$ cat config.mk
export PLATFORM = ihp-sg13g2
export DESIGN_NAME = writeback_unit
export DESIGN_NICKNAME = d
export VERILOG_FILES = /design/src/rtl/cpu_pkg.sv /design/src/rtl/writeback_unit.sv
export SDC_FILE = /design/constraint.sdc
export NUM_CORES = 1
export LEC_CHECK = 0
export BUFFER_PORTS_ARGS = -buffer_cell sg13g2_buf_2
export CORE_UTILIZATION = 31
export CTS_CLUSTER_DIAMETER = 150
export DETAILED_ROUTE_END_ITERATION = 16
export PLACE_DENSITY = 0.6
export SLEW_MARGIN = 40
export SYNTH_ARGS = -nofsm -noshare
export SYNTH_HDL_FRONTEND = slang
export SYNTH_SLANG_ARGS = --single-unit
$ cat constraint.sdc
create_clock -name clk -period 1.68 [get_ports clk]
set_input_delay 0.084 -clock clk [delete_from_list [all_inputs] [get_ports clk]]
set_output_delay 0.084 -clock clk [all_outputs]
set_load 0.005 [all_outputs]
$ cat src/rtl/cpu_pkg.sv
// Shared core definitions: opcodes used by the writeback stage, the
// link register index, and the writeback FSM state type.
package cpu_pkg;

    localparam logic [5:0] OP_LDW     = 6'd8;
    localparam logic [5:0] OP_SDW     = 6'd9;
    localparam logic [5:0] OP_CLL     = 6'd15;

    localparam logic [3:0] RETURN_REG = 4'd14;

    typedef enum logic [0:0] {
        IDLE  = 1'b0,
        WB_HI = 1'b1
    } wb_state_e;

endpackage

$ cat src/rtl/writeback_unit.sv
// Writeback stage: drives the register-file write port from retiring MEM/WB
// results. Sequences the two-cycle LDW writeback (rd, then rd+1), redirects
// CLL return-address writes to R14, and pulses exception for odd-destination
// double-word accesses. Busy only during the LDW high-word cycle.
//
// Optional build macro WB_FORWARD_EN: adds fwd_valid/fwd_rd/fwd_data, a
// combinational mirror of the registered write for EX-stage bypass.
module writeback_unit
    import cpu_pkg::*;
#(
    parameter int DATA_W = 32,
    parameter int REG_AW = 4,
    parameter int OPC_W  = 6
) (
    input  logic              clk,
    input  logic              reset,
    input  logic              wb_valid,
    output logic              wb_ready,
    input  logic [OPC_W-1:0]  wb_opcode,
    input  logic              wb_reg_write,
    input  logic              wb_mem_to_reg,
    input  logic [REG_AW-1:0] wb_rd,
    input  logic [DATA_W-1:0] wb_alu_result,
    input  logic [DATA_W-1:0] wb_mem_data0,
    input  logic [DATA_W-1:0] wb_mem_data1,
    input  logic [DATA_W-1:0] wb_return_addr,
    output logic              reg_write,
    output logic [REG_AW-1:0] rd,
    output logic [DATA_W-1:0] write_data,
    output logic              reg_write_addr_sel,
    output logic              stall,
`ifdef WB_FORWARD_EN
    output logic              fwd_valid,
    output logic [REG_AW-1:0] fwd_rd,
    output logic [DATA_W-1:0] fwd_data,
`endif
    output logic              exception
);

    wb_state_e         r_state;
    logic              r_reg_write;
    logic [REG_AW-1:0] r_rd;
    logic [DATA_W-1:0] r_write_data;
    logic              r_addr_sel;
    logic              r_exception;
    // High half of an LDW, captured at accept so upstream may change freely
    logic [REG_AW-1:0] r_hi_rd;
    logic [DATA_W-1:0] r_hi_data;

    logic              w_accept;
    logic              w_is_ldw;
    logic              w_is_sdw;
    logic              w_is_cll;
    logic              w_rd_odd;
    logic [DATA_W-1:0] w_std_data;

    // Decode of the retiring instruction and handshake
    always_comb begin
        wb_ready   = (r_state == IDLE);
        stall      = ~wb_ready;
        w_accept   = wb_valid && wb_ready;
        w_is_ldw   = (wb_opcode == OPC_W'(OP_LDW));
        w_is_sdw   = (wb_opcode == OPC_W'(OP_SDW));
        w_is_cll   = (wb_opcode == OPC_W'(OP_CLL));
        w_rd_odd   = wb_rd[0];
        w_std_data = wb_mem_to_reg ? wb_mem_data0 : wb_alu_result;
    end

    // FSM with registered register-file outputs; write strobes default low
    always_ff @(posedge clk) begin
        if (reset) begin
            r_state      <= IDLE;
            r_reg_write  <= 1'b0;
            r_rd         <= '0;
            r_write_data <= '0;
            r_addr_sel   <= 1'b0;
            r_exception  <= 1'b0;
            r_hi_rd      <= '0;
            r_hi_data    <= '0;
        end else begin
            r_reg_write <= 1'b0;
            r_addr_sel  <= 1'b0;
            r_exception <= 1'b0;
            case (r_state)
                IDLE: begin
                    if (w_accept) begin
                        if (w_is_ldw) begin
                            if (w_rd_odd) begin
                                r_exception <= 1'b1;
                            end else begin
                                r_reg_write  <= 1'b1;
                                r_rd         <= wb_rd;
                                r_write_data <= wb_mem_data0;
                                // Even rd: +1 cannot wrap
                                r_hi_rd      <= wb_rd + REG_AW'(1);
                                r_hi_data    <= wb_mem_data1;
                                r_state      <= WB_HI;
                            end
                        end else if (w_is_sdw) begin
                            r_exception <= w_rd_odd;
                        end else if (w_is_cll) begin
                            r_reg_write  <= 1'b1;
                            r_rd         <= REG_AW'(RETURN_REG);
                            r_write_data <= wb_return_addr;
                            r_addr_sel   <= 1'b1;
                        end else begin
                            r_reg_write  <= wb_reg_write;
                            r_rd         <= wb_rd;
                            r_write_data <= w_std_data;
                        end
                    end
                end
                WB_HI: begin
                    r_reg_write  <= 1'b1;
                    r_rd         <= r_hi_rd;
                    r_write_data <= r_hi_data;
                    r_state      <= IDLE;
                end
                default: r_state <= IDLE;
            endcase
        end
    end

    // Output port mapping
    always_comb begin
        reg_write          = r_reg_write;
        rd                 = r_rd;
        write_data         = r_write_data;
        reg_write_addr_sel = r_addr_sel;
        exception          = r_exception;
    end

`ifdef WB_FORWARD_EN
    // Bypass mirrors whatever the register file is being written with now
    always_comb begin
        fwd_valid = r_reg_write;
        fwd_rd    = r_rd;
        fwd_data  = r_write_data;
    end
`endif

endmodule

* Word-level counts from Yosys, hierarchy flattened
Index checks and enable logic that the tools add are counted.
Storage, ports and cells: register bits 76, bits of input ports 143, output and inout port bits 41, word-level logic and storage cells 49
Operators by class: add/subtract/negate cells 1, equal/unequal tests 6, muxes and demuxes 26, bitwise logic cells 3, reduce and logical (&&, ||, !) cells 5
Operators with widths (number):
- 2-to-1 mux 32 bit | 6
- case mux 32 bit (2 select lines) | 1
- 2-to-1 mux 4 bit | 5
- equality test 6 x 4 -> 1 bit (second input constant) | 3
- 2-to-1 mux 1 bit | 11
- case mux 4 bit (2 select lines) | 1
- inequality test 3 bit (second input constant) | 2
- OR reduction 5 bit | 1
- adder 4 x 1 -> 4 bit (second input constant) | 1
- case mux 1 bit (2 select lines) | 2
- AND reduction 4 bit | 1
- inverter 1 bit | 3
- AND reduction 3 bit | 1
- OR reduction 3 bit | 1
- inequality test 2 x 1 -> 1 bit (second input constant) | 1
- logical AND 1 bit | 1

* Longest topological paths before layout
Gate-level depths: netlist (run 1).
depth in word-level cells 6, gate-level depth with buffers 8, depth with buffers taken out 5

* Least setup slack after synthesis (run 1)
Ideal clock, no wire load.
path type input -> register, start point input wb_opcode[4], end point register r_write_data[19], in the netlist write_data[19], library setup time 0.138 ns, arrival 0.873 ns, required time 1.542 ns, path slack 0.669 ns, cell stages on the path 7, buffers on the path 2, cell sequence nor2_2 -> nand4_1 -> buf_2 -> buf_2 -> mux2_1 -> o21ai_1 -> a221oi_1
On the way: longest elaborated chain between the ends 6, elaborated cells on any way between the ends 11, those cells by class eq/ne: 5; mux: 5; reduce/logical: 1
RTL lines:
- from (decl) | line writeback_unit.sv:19 | input logic [OPC_W-1:0] wb_opcode,
- equality test 6 x 4 -> 1 bit | line writeback_unit.sv:64 | w_is_cll = (wb_opcode == OPC_W'(OP_CLL));
- 2-to-1 mux 32 bit | line writeback_unit.sv:101 | end else if (w_is_cll) begin
- 2-to-1 mux 32 bit | line writeback_unit.sv:99 | end else if (w_is_sdw) begin
- 2-to-1 mux 32 bit | line writeback_unit.sv:87 | if (w_is_ldw) begin
- 2-to-1 mux 32 bit | line writeback_unit.sv:86 | if (w_accept) begin
- case mux 32 bit (2 select lines) | line writeback_unit.sv:84 | case (r_state)
- to (signal assigned) | line writeback_unit.sv:93 | r_write_data <= wb_mem_data0;
- to (signal assigned) | line writeback_unit.sv:104 | r_write_data <= wb_return_addr;
- to (signal assigned) | line writeback_unit.sv:109 | r_write_data <= w_std_data;
- to (decl) | line writeback_unit.sv:43 | logic [DATA_W-1:0] r_write_data;
Several ways; a longest one is shown, not always the timed one. The select of a mux whose other input is x is not followed. A chain may end at the register's enable or synchronous reset.

* Final worst setup path (run 1)
start point input wb_rd[0], end point register r_write_data[31], in the netlist write_data[31]
On the way: longest elaborated chain between the ends 2
RTL lines:
- from (decl) | line writeback_unit.sv:22 | input logic [REG_AW-1:0] wb_rd,
- inequality test 3 bit (no line)
- AND reduction 3 bit (no line)
No other way between the ends.

==> qor.yml, run 1 <==
setup_viol: 0
grtUsageTotal_pct: 8.01
synth_commonest_cells: "dfrbpq_1, a21oi_1, nand2_1, inv_1, mux2_1"
hold_viol: 0
finClkSkew_ns: 0.00715
peakVddDrop_mv: 7.02
synth_flop_cell: "dfrbpq_1"
diodes: 0
tns_ns: 0
ant_nets: 0
holdCritPathClass: "input port to register"
grt-ovfl-total: 0
placed_cell_area_sq_um: 10500
dieArea_sq_um: 38800
syn_avg_cell_area_sq_um: 15.1
gr-usage-metal4_pct: 0
gp_congestion: 0.559
cts_buffers: 17
antenna_found_initial: 0
totalWireLength_mm: 22.7
grt_max_degree: 17
synth_cell_type_count: 27
wl_per_cell_um: 25.6
fin_util_pct: 47.1
p_leak_nw: 913
path_max_fanout: 8
metal3_usage_pct: 13.1
grt_pass1_vias: 5057
worst_r2r_startpoint: "stall"
synth_cells: 538
via_count: 4671
core_area_sq_um: 25600
htreeDepth: 4
drv_slew: 0
syn2layout_area_growth_pct: 48.4
clk_latency_ns: 0.30
period_needed_ns: 1.37
ys_warn_count: 1
top_usage_layer: "Metal2"
grt_pass1_wl_mm: 34.9
drt_iter0_drc: 244
rsz0062_at_grt: "false"
drive_gt1_share_pct: 24.0
drc: 0
tap_cells: 0
powerDensity_nw_per_um2: 422
cts_setup_buffers: 0
finalCritPeriodShare_pct: 81.7
fmaxAchievable_mhz: 729
end_kind: "register"
worst-setup-path-type: "input port to register"
synth_area_sq_um: 8140
clockBufferDepth: 2
synthTopCellsByArea: "dfrbpq_1, mux2_1, a21oi_1, nand2_1, a221oi_1"
first_pass_iters: 4
synth_top_cell_area_share_pct: 45.8
cp.arrival_ns: 1.55
tightestPinTransition_ns: 0.289
rows: 42
dpl_worst_slack_ns: 0.298
start_kind: "input port"
cts_tree: "built"
yosysTopAreaCell: "dfrbpq_1"
start_util_pct: 31.8
total_power_mw: 5.09
status: "finished, violations left"
metal2_usage_pct: 19.6
cts-root-buf: "buf_8"
vias_per_cell: 5.26
dp_hpwl_mm: 18.4
clk_pin_slew_worst_paths_ns: 0.03
cts_num_sinks: 76
drv_fanout: 1
cp.required_ns: 1.86
drv_cap: 0
synth-seq-area-share_pct: 45.8
maxSlewHeadroom_pct: 88.5
fin_nets: 1029
port_buffers: 183
synthMostInstantiatedCell: "dfrbpq_1"
violations: "fanout limit"
critical_path.startpoint: "wb_rd[0]"
rrSetupSlack_ns: 0.36
design_area_sq_um: 12100
layout_setup_ws_ns: 0.308
io_pins: 184
hold_start: "wb_mem_data0[19]"
ys_seq_elements: 76
fillers: 1584
die_h_um: 197
die_w_um: 197
-- layout make-up --
cell class              instances  area (sq um)  area share (%)
inverters                      47           256            2.12
multi-input cells             367          3760            31.1
clock inverters                 4          21.8           0.180
flip-flops and latches         76          3720            30.8
repair buffers                301          3010            25.0
clock buffers                  17           749            6.21
tie cells                      76           552            4.57
-- path summary, 6_finish.rpt --
check | cells after the start | end
max | 9 | write_data[31]
min | 3 | write_data[19]
max reg2reg | 7 | r_hi_data[26]
min reg2reg | 2 | r_hi_data[6]
-- timing repair --
item | CTS | global route
hold endpoints to repair | 52 | 0
hold buffers | 52 | 0
resized for setup | 0 | 0
-- report_power, final --
group | switching (mW) | internal [mW] | total [mW]
combinational | 0.212 | 0.288 | 0.500
clock | 0.607 | 1.43 | 2.04
sequential | 0.0226 | 2.53 | 2.55
-- metal layers --
| metal | wire (um) | vias to the layer above |
|---|---|---|
| Metal5 | 0 | - |
| Metal4 | 289 | 0 |
| Metal3 | 10300 | 55 |
| Metal2 | 12200 | 2098 |
| Metal1 | - | 2518 |
-- registers in the layout, summed over array words and instances (netlist names) --
register and flops:
r_hi_rd 4, rd 4, r_hi_data 32, reg_write_addr_sel 1, stall 1, write_data 32
exception 1, reg_write 1
-- logic make-up after synthesis --
group	after synthesis	synth area share, %
and+or+nand+nor	179	18.6
AOI/OAI and AO/OA	145	18.0
buffers and inverters	94	7.98
DFF	76	45.8
muxes	43	9.59
other	1	0.0892
-- worst max-delay path, cell delays in order --
cell and delay [ns]:
dlygate4sd3_1 0.34, buf_2 0.09, or2_1 0.12, nand4_1 0.20
a21oi_2 0.15, buf_1 0.19, buf_1 0.20, nor2b_1 0.14
nor3_1 0.04
-- layout by cell type, fill, tap and decap left out, drive strengths merged --
cell / count
a21oi: 76
a221oi: 21
a22oi: 16
and2: 2
and3: 1
and4: 2
buf: 266
dfrbpq: 76
dlygate4sd3: 52
inv: 51
mux2: 43
nand2: 75
nand2b: 16
nand3: 2
nand4: 3
nor2: 19
nor2b: 20
nor3: 13
nor4: 9
o21ai: 32
or2: 17
tiehi: 76
-- through the flow --
stage                     instances  hold slack (ns)
final                           888           0.0272
after floorplan                 613            0.187
after detailed placement        815            0.260
after CTS                       888           0.0108
after global placement          815            0.257
after global routing            888           0.0197
Note: power is estimated with default switching activity, not from simulation.
==> inputs of run 2 (changes only) <==
Settings changed: PLACE_DENSITY 0.6 to 0.62.
Clock period 1.68 ns to 1.2 ns, I/O delays scaled along.
==> run 2 against run 1 <==
Against the previous run:
- the run still ends with fanout limit unresolved
- worst hold slack worse by 0.011 ns
- critical path depth fell by 2
- sequential cell count unchanged
- sequential power grew 40%
- critical endpoint is now r_hi_data[28]
==> qor.yml, run 2 (synthesis results as in run 1) <==
grt_pass1_vias: 5156  # +2.0%
violations: "fanout limit"
fin_util_pct: 48.8  # +1.7 points
drive_gt1_share_pct: 26.3  # +2.3 points
fin_nets: 1051  # +2.1%
worst-setup-path-type: "register to register"
start_kind: "register"
peakVddDrop_mv: 6.50  # -7.4%
ant_nets: 0  # unchanged
die_w_um: 197  # unchanged
setup_viol: 0  # unchanged
grt_max_degree: 17  # unchanged
dieArea_sq_um: 38800  # unchanged
maxSlewHeadroom_pct: 91.6  # +3.1 points
rsz0062_at_grt: "false"
dr_wl_metal4_um: 456  # +58%
cp.arrival_ns: 1.26  # -0.29 ns
drv_fanout: 1  # unchanged
diodes: 0  # unchanged
port_buffers: 183  # unchanged
cts_buffers: 17  # unchanged
clockBufferDepth: 2  # unchanged
vias_per_cell: 5.21  # -0.91%
end_kind: "register"
metal3_usage_pct: 12.7  # -0.43 points
design_area_sq_um: 12500  # +3.5%
cts_num_sinks: 76  # unchanged
drt_iter0_drc: 196  # -20%
grtUsageTotal_pct: 7.87  # -0.15 points
metal2_usage_pct: 19.5  # -0.11 points
status: "finished, violations left"
clk_pin_slew_worst_paths_ns: 0.03  # about the same
start_util_pct: 31.8  # unchanged
layout_setup_ws_ns: 0.104  # -0.205 ns
core_area_sq_um: 25600  # unchanged
dpl_worst_slack_ns: 0.00677  # -0.291 ns
holdCritPathClass: "input port to register"
totalWireLength_mm: 22.9  # +0.48%
total_power_mw: 7.17  # +41%
io_pins: 184  # unchanged
first_pass_iters: 4  # unchanged
fin_cells: 910  # +2.5%
wl_per_cell_um: 25.1  # -1.9%
tns_ns: 0  # unchanged
gp_congestion: 0.541  # -3.2%
hold_viol: 0  # unchanged
cts_tree: "built"
clk_latency_ns: 0.30  # about the same
powerDensity_nw_per_um2: 574  # +36%
cts-root-buf: "buf_8"
finalCritPeriodShare_pct: 91.4
die_h_um: 197  # unchanged
cp.required_ns: 1.36  # -0.50 ns
whs_ns: 0.0159  # -0.0114 ns
dp_hpwl_mm: 18.5  # +0.69%
drv_cap: 0  # unchanged
tightestPinTransition_ns: 0.211  # -0.0780 ns
final_common_cell: "buf_2"
gr-usage-metal4_pct: 0  # unchanged
fmaxAchievable_mhz: 912
dpl.cell_count: 828  # +1.6%
drv_slew: 0  # unchanged
period_needed_ns: 1.10
top_usage_layer: "Metal2"
htreeDepth: 4  # unchanged
via_count: 4743  # +1.5%
placed_cell_area_sq_um: 10700  # +2.8%
wl_metal2_mm: 12.3  # +0.78%
final_cell_mix: "buf_2, tiehi, a21oi_1, dfrbpq_1, nand2_1"
path_max_fanout: 8  # unchanged
wl_metal3_mm: 10.1  # -1.5%
finClkSkew_ns: 0.00586  # -0.00128 ns
rows: 42  # unchanged
tap_cells: 0  # unchanged
syn2layout_area_growth_pct: 53.6
grt-ovfl-total: 0  # unchanged
grt_pass1_wl_mm: 34.7  # -0.54%
drc: 0  # unchanged
p_leak_nw: 900  # -1.4%
antenna_found_initial: 0  # unchanged
[run 2: cell count changes in the layout (fill, tap and decap cells not counted), sizes merged]
cell	change
buf	+16
dlygate4sd3	+6
[run 2: repair_timing]
action,CTS,global route
gates resized for setup,0,5
setup endpoints to repair,0,20
endpoints found under the hold margin,57,2
setup buffers,0,3
hold buffers,57,1
[run 2: metal layers]
layer / up-vias / part of all wire [%]
Metal1: 2564 / -
Metal2: 2087 / 54
Metal3: 92 / 44
Metal4: 0 / 2.0
Metal5: - / 0
[run 2: power breakdown]
group | switching [mW] | internal (mW)
logic | 0.310 | 0.436
clock network | 0.850 | 2.00
registers | 0.0297 | 3.54
total | 1.19 | 5.98
[run 2: final cells by class]
cell class                 count  area [sq um]
sequential                    76          3720
multi-input combinational    367          3760
fill                        1542         13100
timing repair buffer         323          3430
inverter                      47           256
tie                           76           552
clock buffer                  17           749
clock inverter                 4          21.8
[run 2: worst max-delay path: stages, from the launching register on]
cell	delay (ns)
dfrbpq_2	0.20
inv_1	0.06
nand2_2	0.08
nor4_2	0.20
buf_4	0.17
buf_4	0.12
nand2_1	0.06
a21oi_1	0.07
[run 2: path summary, 6_finish.rpt]
check / cells past startpoint / startpoint / slack (ns) / endpoint
max: 7 / stall / 0.10 / r_hi_data[28]
min: 3 / wb_reg_write / 0.02 / reg_write
max reg2reg: 7 / stall / 0.10 / r_hi_data[28]
min reg2reg: 2 / r_hi_data[13] / 0.29 / r_hi_data[13]
==> inputs of run 3 (changes only) <==
Settings changed: HOLD_SLACK_MARGIN set to 0.05.
==> run 3 against run 2 <==
Against the previous run:
- the run still ends with fanout limit unresolved
- non-clock buffer count is 5 higher
- critical path depth stayed put
- combinational power is 1% higher
- critical endpoint is now r_hi_data[31]
- largest cell class unchanged
- largest power group unchanged
==> qor.yml, run 3 (synthesis results as in run 1) <==
dp_hpwl_mm: 18.5  # unchanged
drv_slew: 0  # unchanged
final_cell_mix: "buf_2, tiehi, a21oi_1, dfrbpq_1, nand2_1"
drive_gt1_share_pct: 26.4  # +0.18 points
io_pins: 184  # unchanged
finalCritPeriodShare_pct: 92.2  # +0.83 points
setup_viol: 0  # unchanged
grt_max_degree: 17  # unchanged
rows: 42  # unchanged
cts_num_sinks: 76  # unchanged
holdCritPathClass: "input port to register"
worst-setup-path-type: "register to register"
clk_latency_ns: 0.30  # about the same
placed_cell_area_sq_um: 10700  # unchanged
drt_iter0_drc: 205  # +4.6%
min_to: "rd[0]"
cp.arrival_ns: 1.28  # +0.02 ns
grt_pass1_wl_mm: 34.9  # +0.58%
drc: 0  # unchanged
end_kind: "register"
die_w_um: 197  # unchanged
start_kind: "register"
design_area_sq_um: 12600  # +0.64%
worstHoldPathCells: 4  # +1
status: "finished, violations left"
port_buffers: 183  # unchanged
die_h_um: 197  # unchanged
total_power_mw: 7.18  # +0.18%
syn2layout_area_growth_pct: 54.5
cp.required_ns: 1.37  # about the same
worst_r2r_startpoint: "stall"
hold_start: "wb_rd[0]"
powerDensity_nw_per_um2: 571  # -0.46%
wl_per_cell_um: 25.1  # -0.24%
cts-root-buf: "buf_8"
drv_fanout: 1  # unchanged
p_leak_nw: 897  # -0.39%
rrSetupSlack_ns: 0.09  # about the same
rr_worst_depth: 7  # unchanged
cts_tree: "built"
multiInputGateArea_sq_um: 3760  # unchanged
grt-ovfl-total: 0  # unchanged
fillers: 1539  # -0.19%
grt_pass1_vias: 5173  # +0.33%
cts_buffers: 17  # unchanged
via_count: 4779  # +0.76%
violations: "fanout limit"
htreeDepth: 4  # unchanged
wl_metal3_mm: 10.2  # +0.49%
tightestPinTransition_ns: 0.196  # -0.0151 ns
seqCellArea_sq_um: 3720  # unchanged
hold_viol: 0  # unchanged
totalWireLength_mm: 22.9  # +0.31%
clockBufferDepth: 2  # unchanged
period_needed_ns: 1.11  # +0.00994 ns
finClkSkew_ns: 0.00603  # +0.000172 ns
dr_wl_metal4_um: 442  # -3.1%
fmaxAchievable_mhz: 904  # -0.90%
first_pass_iters: 4  # unchanged
wl_metal2_mm: 12.3  # +0.29%
gp_congestion: 0.541  # unchanged
tns_ns: 0  # unchanged
fin_nets: 1056  # +0.48%
peakVddDrop_mv: 6.50  # about the same
r2r-end: "r_hi_data[31]"
vias_per_cell: 5.22  # +0.21%
ant_nets: 0  # unchanged
final_common_cell: "buf_2"
dieArea_sq_um: 38800  # unchanged
path_max_fanout: 8  # unchanged
drv_cap: 0  # unchanged
rsz0062_at_grt: "false"
tap_cells: 0  # unchanged
highest_layer: "Metal4"
core_area_sq_um: 25600  # unchanged
antenna_found_initial: 0  # unchanged
start_util_pct: 31.8  # unchanged
clk_pin_slew_worst_paths_ns: 0.03  # about the same
maxSlewHeadroom_pct: 92.2  # +0.60 points
grtUsageTotal_pct: 7.90  # +0.035 points
diodes: 0  # unchanged
run 3: cell types whose count changed in the layout (fill, tap and decap cells not counted), sizes merged:
cell,delta
dlygate4sd3,+2
buf,+3
run 3: worst max-delay path by stage:
stage	to	slack [ns]	start	cells past startpoint
6_report	r_hi_data[31]	0.09	stall	7
3_3_place_gp	r_hi_data[31]	0.04	wb_opcode[2]	8
2_1_floorplan	r_hi_data[21]	0.19	stall	8
4_1_cts	exception	0.009	reset	6
3_5_place_dp	rd[2]	0.007	wb_opcode[2]	7
5_1_grt	r_hi_data[20]	0.01	stall	7
run 3: worst max-delay path, stage by stage (launching register included):
cell and delay (ns):
dfrbpq_2 0.20, inv_1 0.06, nand2_2 0.08, nor4_2 0.21
buf_4 0.17, buf_4 0.12, nand2_1 0.08, a21oi_1 0.07
run 3: report_power, final:
group / internal, mW / switching [mW]
clock: 2.00 / 0.851
combinational: 0.445 / 0.312
sequential: 3.54 / 0.0299
run 3: per-stage QoR:
stage	std cells	setup WS [ns]	hold slack [ns]	utilization, %
3_5_place_dp	828	0.00677	0.234	41.9
6_report	915	0.0938	0.0726	49.1
4_1_cts	910	0.00889	0.0557	48.8
2_1_floorplan	613	0.190	0.163	-
5_1_grt	915	0.0139	0.0590	49.1
3_3_place_gp	828	0.0373	0.232	41.9
run 3: final cells by class:
| cell class | count | share of cell area [%] |
|---|---|---|
| multi-input combinational | 367 | 29.9 |
| sequential | 76 | 29.6 |
| timing repair buffer | 328 | 27.9 |
| clock buffer | 17 | 5.96 |
| tie | 76 | 4.39 |
| inverter | 47 | 2.03 |
| clock inverter | 4 | 0.173 |
run 3: per-layer routing:
layer   vias to the layer above  track usage [%]
Metal2                     2110             19.6
Metal3                       92             12.7
Metal4                        0                0
Metal1                     2577                -
Metal5                        -                0
run 3: repair_timing:
action	in CTS	in global routing
resized for setup	0	8
setup buffers	0	6
hold buffers	61	0
setup endpoints to repair	0	24
endpoints found under the hold margin	61	0
